`config.mk`:
```
export PLATFORM = ihp-sg13g2
export DESIGN_NAME = jump_controller
export DESIGN_NICKNAME = d
export VERILOG_FILES = /design/src/rtl/jump_controller.sv
export SDC_FILE = /design/constraint.sdc
export NUM_CORES = 1
export LEC_CHECK = 0
export ABC_AREA = 1
export BUFFER_PORTS_ARGS = -buffer_cell sg13g2_buf_2
export CAP_MARGIN = 20
export CELL_PAD_IN_SITES_DETAIL_PLACEMENT = 0
export CELL_PAD_IN_SITES_GLOBAL_PLACEMENT = 1
export CORE_AREA = 18 18 81 84
export DETAILED_ROUTE_END_ITERATION = 6
export DIE_AREA = 0 0 99 102
export HOLD_SLACK_MARGIN = 0.06
export PLACE_DENSITY = 0.56
export SYNTH_ARGS = -nofsm -noshare
export SYNTH_HDL_FRONTEND = slang
export SYNTH_SLANG_ARGS = --single-unit
```
`constraint.sdc`:
```
create_clock -name clk -period 2.7 [get_ports clk]
set_input_delay 0.27 -clock clk [delete_from_list [all_inputs] [get_ports clk]]
set_output_delay 0.27 -clock clk [all_outputs]
set_load 0.05 [all_outputs]
```
`src/rtl/jump_controller.sv`:
```
// jump_controller: turns button levels and collision flags into tick-paced jump/gravity/left/right strobes
// using a GROUND/RISE/FALL state machine with a bounded rise.
module jump_controller #(
  parameter int RISE_TICKS = 16,
  parameter int MIN_RISE   = 4
) (
  input  logic       clk,
  input  logic       reset,
  input  logic       tick,
  input  logic       jump_btn,
  input  logic       left_btn,
  input  logic       right_btn,
  input  logic       on_ground,
  input  logic       hit_ceiling,
  output logic       jump,
  output logic       gravity_on,
  output logic       left_press,
  output logic       right_press,
  output logic       airborne,
  output logic [1:0] state
);
  localparam int CW = $clog2(RISE_TICKS + 1);
  typedef enum logic [1:0] {GROUND = 2'd0, RISE = 2'd1, FALL = 2'd2} state_t;
  state_t st, st_n;
  logic [CW-1:0] rise_cnt, cnt_n, inc;
  logic btn_q, pending, pend_n, last;
  always_ff @(posedge clk) begin
    if (reset) begin
      st       <= GROUND;
      rise_cnt <= '0;
      btn_q    <= 1'b0;
      pending  <= 1'b0;
    end else begin
      st       <= st_n;
      rise_cnt <= cnt_n;
      btn_q    <= jump_btn;
      pending  <= pend_n;
    end
  end
  always_comb begin
    st_n   = st;
    cnt_n  = rise_cnt;
    inc    = rise_cnt + 1'b1;
    last   = (inc == CW'(RISE_TICKS)) || (!jump_btn && inc >= CW'(MIN_RISE));
    pend_n = pending | (jump_btn & ~btn_q & (st == GROUND));
    if (tick)
      case (st)
        // walking off a ledge wins over a pending jump
        GROUND: if (!on_ground) begin
          st_n   = FALL;
          pend_n = 1'b0;
        end else if (pending) begin
          st_n   = RISE;
          cnt_n  = '0;
          pend_n = 1'b0;
        end
        RISE:    if (hit_ceiling || last) st_n = FALL; else cnt_n = inc;
        FALL:    if (on_ground) st_n = GROUND;
        default: st_n = GROUND;
      endcase
  end
  assign jump        = ~reset & tick & (st == RISE) & ~hit_ceiling;
  assign gravity_on  = ~reset & tick & (st == FALL) & ~on_ground;
  assign left_press  = ~reset & tick & left_btn & ~right_btn;
  assign right_press = ~reset & tick & right_btn & ~left_btn;
  assign airborne    = ~reset & (st != GROUND);
  assign state       = reset ? 2'd0 : st;
endmodule

```
* Yosys cells after proc, flatten, opt, wreduce, memory -nomap -nowiden *
Index checks and enable logic that the tools add are counted.

storage, ports and cells
  register bits after elaboration = 9
  output and inout port bits = 7
  logic and storage cells = 57

cells by class
  eq/ne operators = 9
  reductions and logical operators = 9
  bitwise gates (word level) = 19
  muxes and demuxes = 14
  $add $sub $neg = 1
  magnitude comparators = 1

operators with widths
  operator             count
  $mux 5               3
  $and 1x1->1          12
  $mux 2               5
  $ne 2x2->1 const B   5
  $pmux 5 s2           1
  $not 1->1            6
  $pmux 2 s3           1
  $add 5x1->5 const B  1
  $eq 5x5->1 const B   1
  $ge 5x3->1 const B   1
  $reduce_and 5->1     1
  $mux 1               4
  $reduce_and 4->1     1
  $reduce_bool 2->1    2
  $ne 3x3->1 const B   1
  $eq 2x1->1 const B   1
  $eq 2x2->1 const B   1
  $logic_not 2->1      1
  $logic_or 1x1->1     2
  $logic_and 1x1->1    1
  $logic_not 1->1      1
  $or 1x1->1           1

* Logic depth before layout (Yosys ltp) *
  word-level depth = 8
  gate-level depth with buffers = 12
  depth with buffers taken out = 12

* Least setup slack after synthesis *
OpenSTA, ideal clock, no wires.

  path kind = input port to output port
  from = in reset
  to = out jump
  arrival = 1.123 ns
  setup slack = 1.307 ns
  cell stages on the path = 4
  data required time = 2.430 ns
  path through = buf_1 > inv_1 > nand2_1 > nor3_1

between the ends
  word-level cells in the longest chain between the ends = 4

ends and longest elaborated chain
  element                   line  RTL
  start: declaration        8     input logic reset,
  $not 1->1                 62    assign jump = ~reset & tick & (st == RISE) & ~hit_ceiling;
  $and 1x1->1 (3 in a row)  62
  end: declaration          15    output logic jump,

No other way between the ends.

* Final worst setup path *
  from = reg st[0]
  to = out jump

between the ends
  word-level cells in the longest chain between the ends = 3

ends and longest elaborated chain
  element                   line  RTL
  start: declaration        24    state_t st, st_n;
  start signal: assignment  34    st <= st_n;
  $eq 2x1->1                62
  $and 1x1->1 (2 in a row)  62

No other way between the ends.

==> results.ini <==
[timing]
setup_tns_ns = 0
drv_fanout = 0
maxSlewHeadroom_pct = 92.66
grt_setup_unrepaired = no
layout_min_cycle_time_ns = 1.184
worst_pin_slew_ns = 0.1841
hold_viol_final = 0
setup_viol = 0
fin_skew_ns = 0.009158
postLayoutSetupSlackWorst_ns = 1.516
post-route-period-util_pct = 43.87
slew_violations = 0
clock.fmax_mhz = 844.3

[logic_synthesis]
yosys_warnings = 1
synth_seq_cells = 9
avgSynthCellArea_um2 = 12.58
syn_inst = 91
yosysUniqueCellTypes = 20
ys_seq_area_share_pct = 38.51
mappedNetlistArea_mm2 = 0.001145

[die]
start_util_pct = 28.55
die_height_um = 102
placementRows = 17
die_w_um = 99
tapCellCount = 0
core_area_mm2 = 0.004010
ios = 15
die_area_mm2 = 0.01010

[critical_path]
crit_required_ns = 2.43
endpoint_kind = output pin
cp_num_buf_inv = 3
r2r-start = rise_cnt[0]
crit_chain = inv_1 > nor2_2 > inv_1 > nor3_1 > buf_2
crit_type = reg -> out
r2r_cells = 10
r2r_end = rise_cnt[3]
max_stage_delay_ns = 0.22
cp_max_fo = 4
critical-path-top-delay-family = buffers and inverters
cp_common_cell = inv_1
arrival_ns = 0.91
cp_slowest_cell = dfrbpq_1
reg2reg_slack_ns = 1.57
cp-start-kind = flip-flop

[clocking]
cts_buffer_depth = 2
clock_latency_ns = 0.16
root_buffer = buf_2
hold_buffers = 0
cts_tree = done
cts_resized = 0
clk_pin_slew_worst_paths_ns = 0.07
cts_buffers = 3
postCtsSetupBuffers = 0
clock-sinks = 9
htree_levels = 1

[power_and_ir_drop]
power_density_mw_per_mm2 = 225.7
max-vdd-ir-drop_v = 0.001331
p_leak_nw = 164.9

[grt]
antenna_found_initial = 0
grt_overflow = 0
grt_pass1_wl_mm = 3.672
grt_max_degree = 9
track_usage_pct = 3.411
grt_pass1_vias = 604

[routing]
vias = 592
wire_per_inst_um = 18.44
first_pass_iters = 4
antenna_left = 0
drt_iter0_drc = 26
routed_wl_mm = 2.158
route.detailed.drc = 0
routed_via_density = 5.060

[layout]
layout-drive-gt1-share_pct = 27.35
n_fill_cell = 292
area.growth.synth_to_final_pct = 19.02
diodes = 0
final_net_count = 126

[placed_design]
place.gp.congestion = 0.4701
place_hpwl_mm = 1.789
io_buffers = 14
pre_cts_ws_ns = 1.521

[job]
maxCapViolations = 0

[min_path]
min_to = btn_q
hold_path_class = in -> reg
min_from = jump_btn
min_path_cells = 3

[outcome]
outcome = finished clean

[registers in the layout (all words and copies together) (netlist names)]
register and flops:
btn_q 1, pending 1, rise_cnt 5, st 2
[routing by layer]
| layer | wire [um] | track usage, % |
|---|---|---|
| Metal2 | 1209 | 8.839 |
| Metal3 | 872 | 5.165 |
| Metal4 | 76 | 0 |
| Metal5 | 0 | 0 |
[placed cells by master, fill, tap and decap left out, drive strengths merged]
cell type,instances
a21o,1
a21oi,11
xnor2,1
nor2b,3
nor4,1
nand2,20
and2,1
nand2b,1
buf,18
nor3,4
tiehi,9
nor2,13
dfrbpq,9
o21ai,4
nand3,8
inv,13
[tightest hold or removal path, cell delays in order]
cell,delay [ns]
buf_2,0.06
inv_1,0.07
nor2_1,0.04
[cell type report]
class	instances	area, um^2	share of cell area (%)
Clock inverter	1	5.443	0.3995
Timing Repair Buffer	15	134.3	9.854
Clock buffer	3	27.22	1.997
Tie cell	9	65.32	4.794
Inverter	12	65.32	4.794
Multi-Input combinational cell	68	624.2	45.81
Sequential cell	9	440.9	32.36
[synth_stat cells]
| library cell | count | area (um^2) |
|---|---|---|
| o21ai_1 | 4 | 36.29 |
| nor3_1 | 4 | 36.29 |
| nand2_1 | 11 | 79.83 |
| dfrbpq_1 | 9 | 440.9 |
| a21o_1 | 1 | 12.70 |
| nor4_1 | 1 | 10.89 |
| a21oi_1 | 10 | 90.72 |
| inv_1 | 12 | 65.32 |
| buf_1 | 1 | 7.258 |
| xnor2_1 | 1 | 14.52 |
| a21oi_2 | 1 | 14.52 |
| nor2_1 | 9 | 65.32 |
| nor2b_2 | 1 | 12.70 |
| nor2_2 | 4 | 43.55 |
| nand2b_1 | 1 | 9.072 |
| nand2_2 | 9 | 97.98 |
| nand3_1 | 8 | 72.58 |
| nor2b_1 | 2 | 18.14 |
| and2_1 | 1 | 9.072 |
| tiehi | 1 | 7.258 |
[power breakdown]
part,internal [mW],total (mW),switching [mW]
combinational,0.0173,0.0578,0.0405
sequential,0.190,0.195,0.00473
clock,0.0233,0.0551,0.0317
total,0.230,0.308,0.0770
[metrics by stage]
| stage | std cells | total power, mW | util [%] | hold WS (ns) | area [um^2] |
|---|---|---|---|---|---|
| floorplan | 99 | 0.2386 | - | 0.2889 | 1203 |
| global placement | 113 | 0.2573 | 33.17 | 0.3120 | 1330 |
| detailed placement | 113 | 0.2565 | 33.17 | 0.3147 | 1330 |
| CTS | 117 | 0.3132 | 33.98 | 0.2932 | 1363 |
| global route | 117 | 0.3281 | 33.98 | 0.2893 | 1363 |
| finish | 117 | 0.3075 | 33.98 | 0.2985 | 1363 |
[kinds of logic (layout without fill, tap and decap cells)]
family	count (synthesis)	in the layout	synth area share (%)
buffers and inverters	13	31	6.339
other	1	9	0.6339
flip-flops	9	9	38.51
AND/OR/NAND/NOR	51	51	39.78
XOR/XNOR	1	1	1.268
AO/OA/AOI/OAI	16	16	13.47
[worst max-delay path by stage]
stage	startpoint	to	cells past startpoint
4_1_cts	st[0]	jump	5
5_1_grt	st[0]	jump	5
2_1_floorplan	reset	jump	4
3_3_place_gp	rise_cnt[0]	rise_cnt[3]	10
6_report	st[0]	jump	5
3_5_place_dp	reset	jump	5
Note: power is estimated with default switching activity, not from simulation.
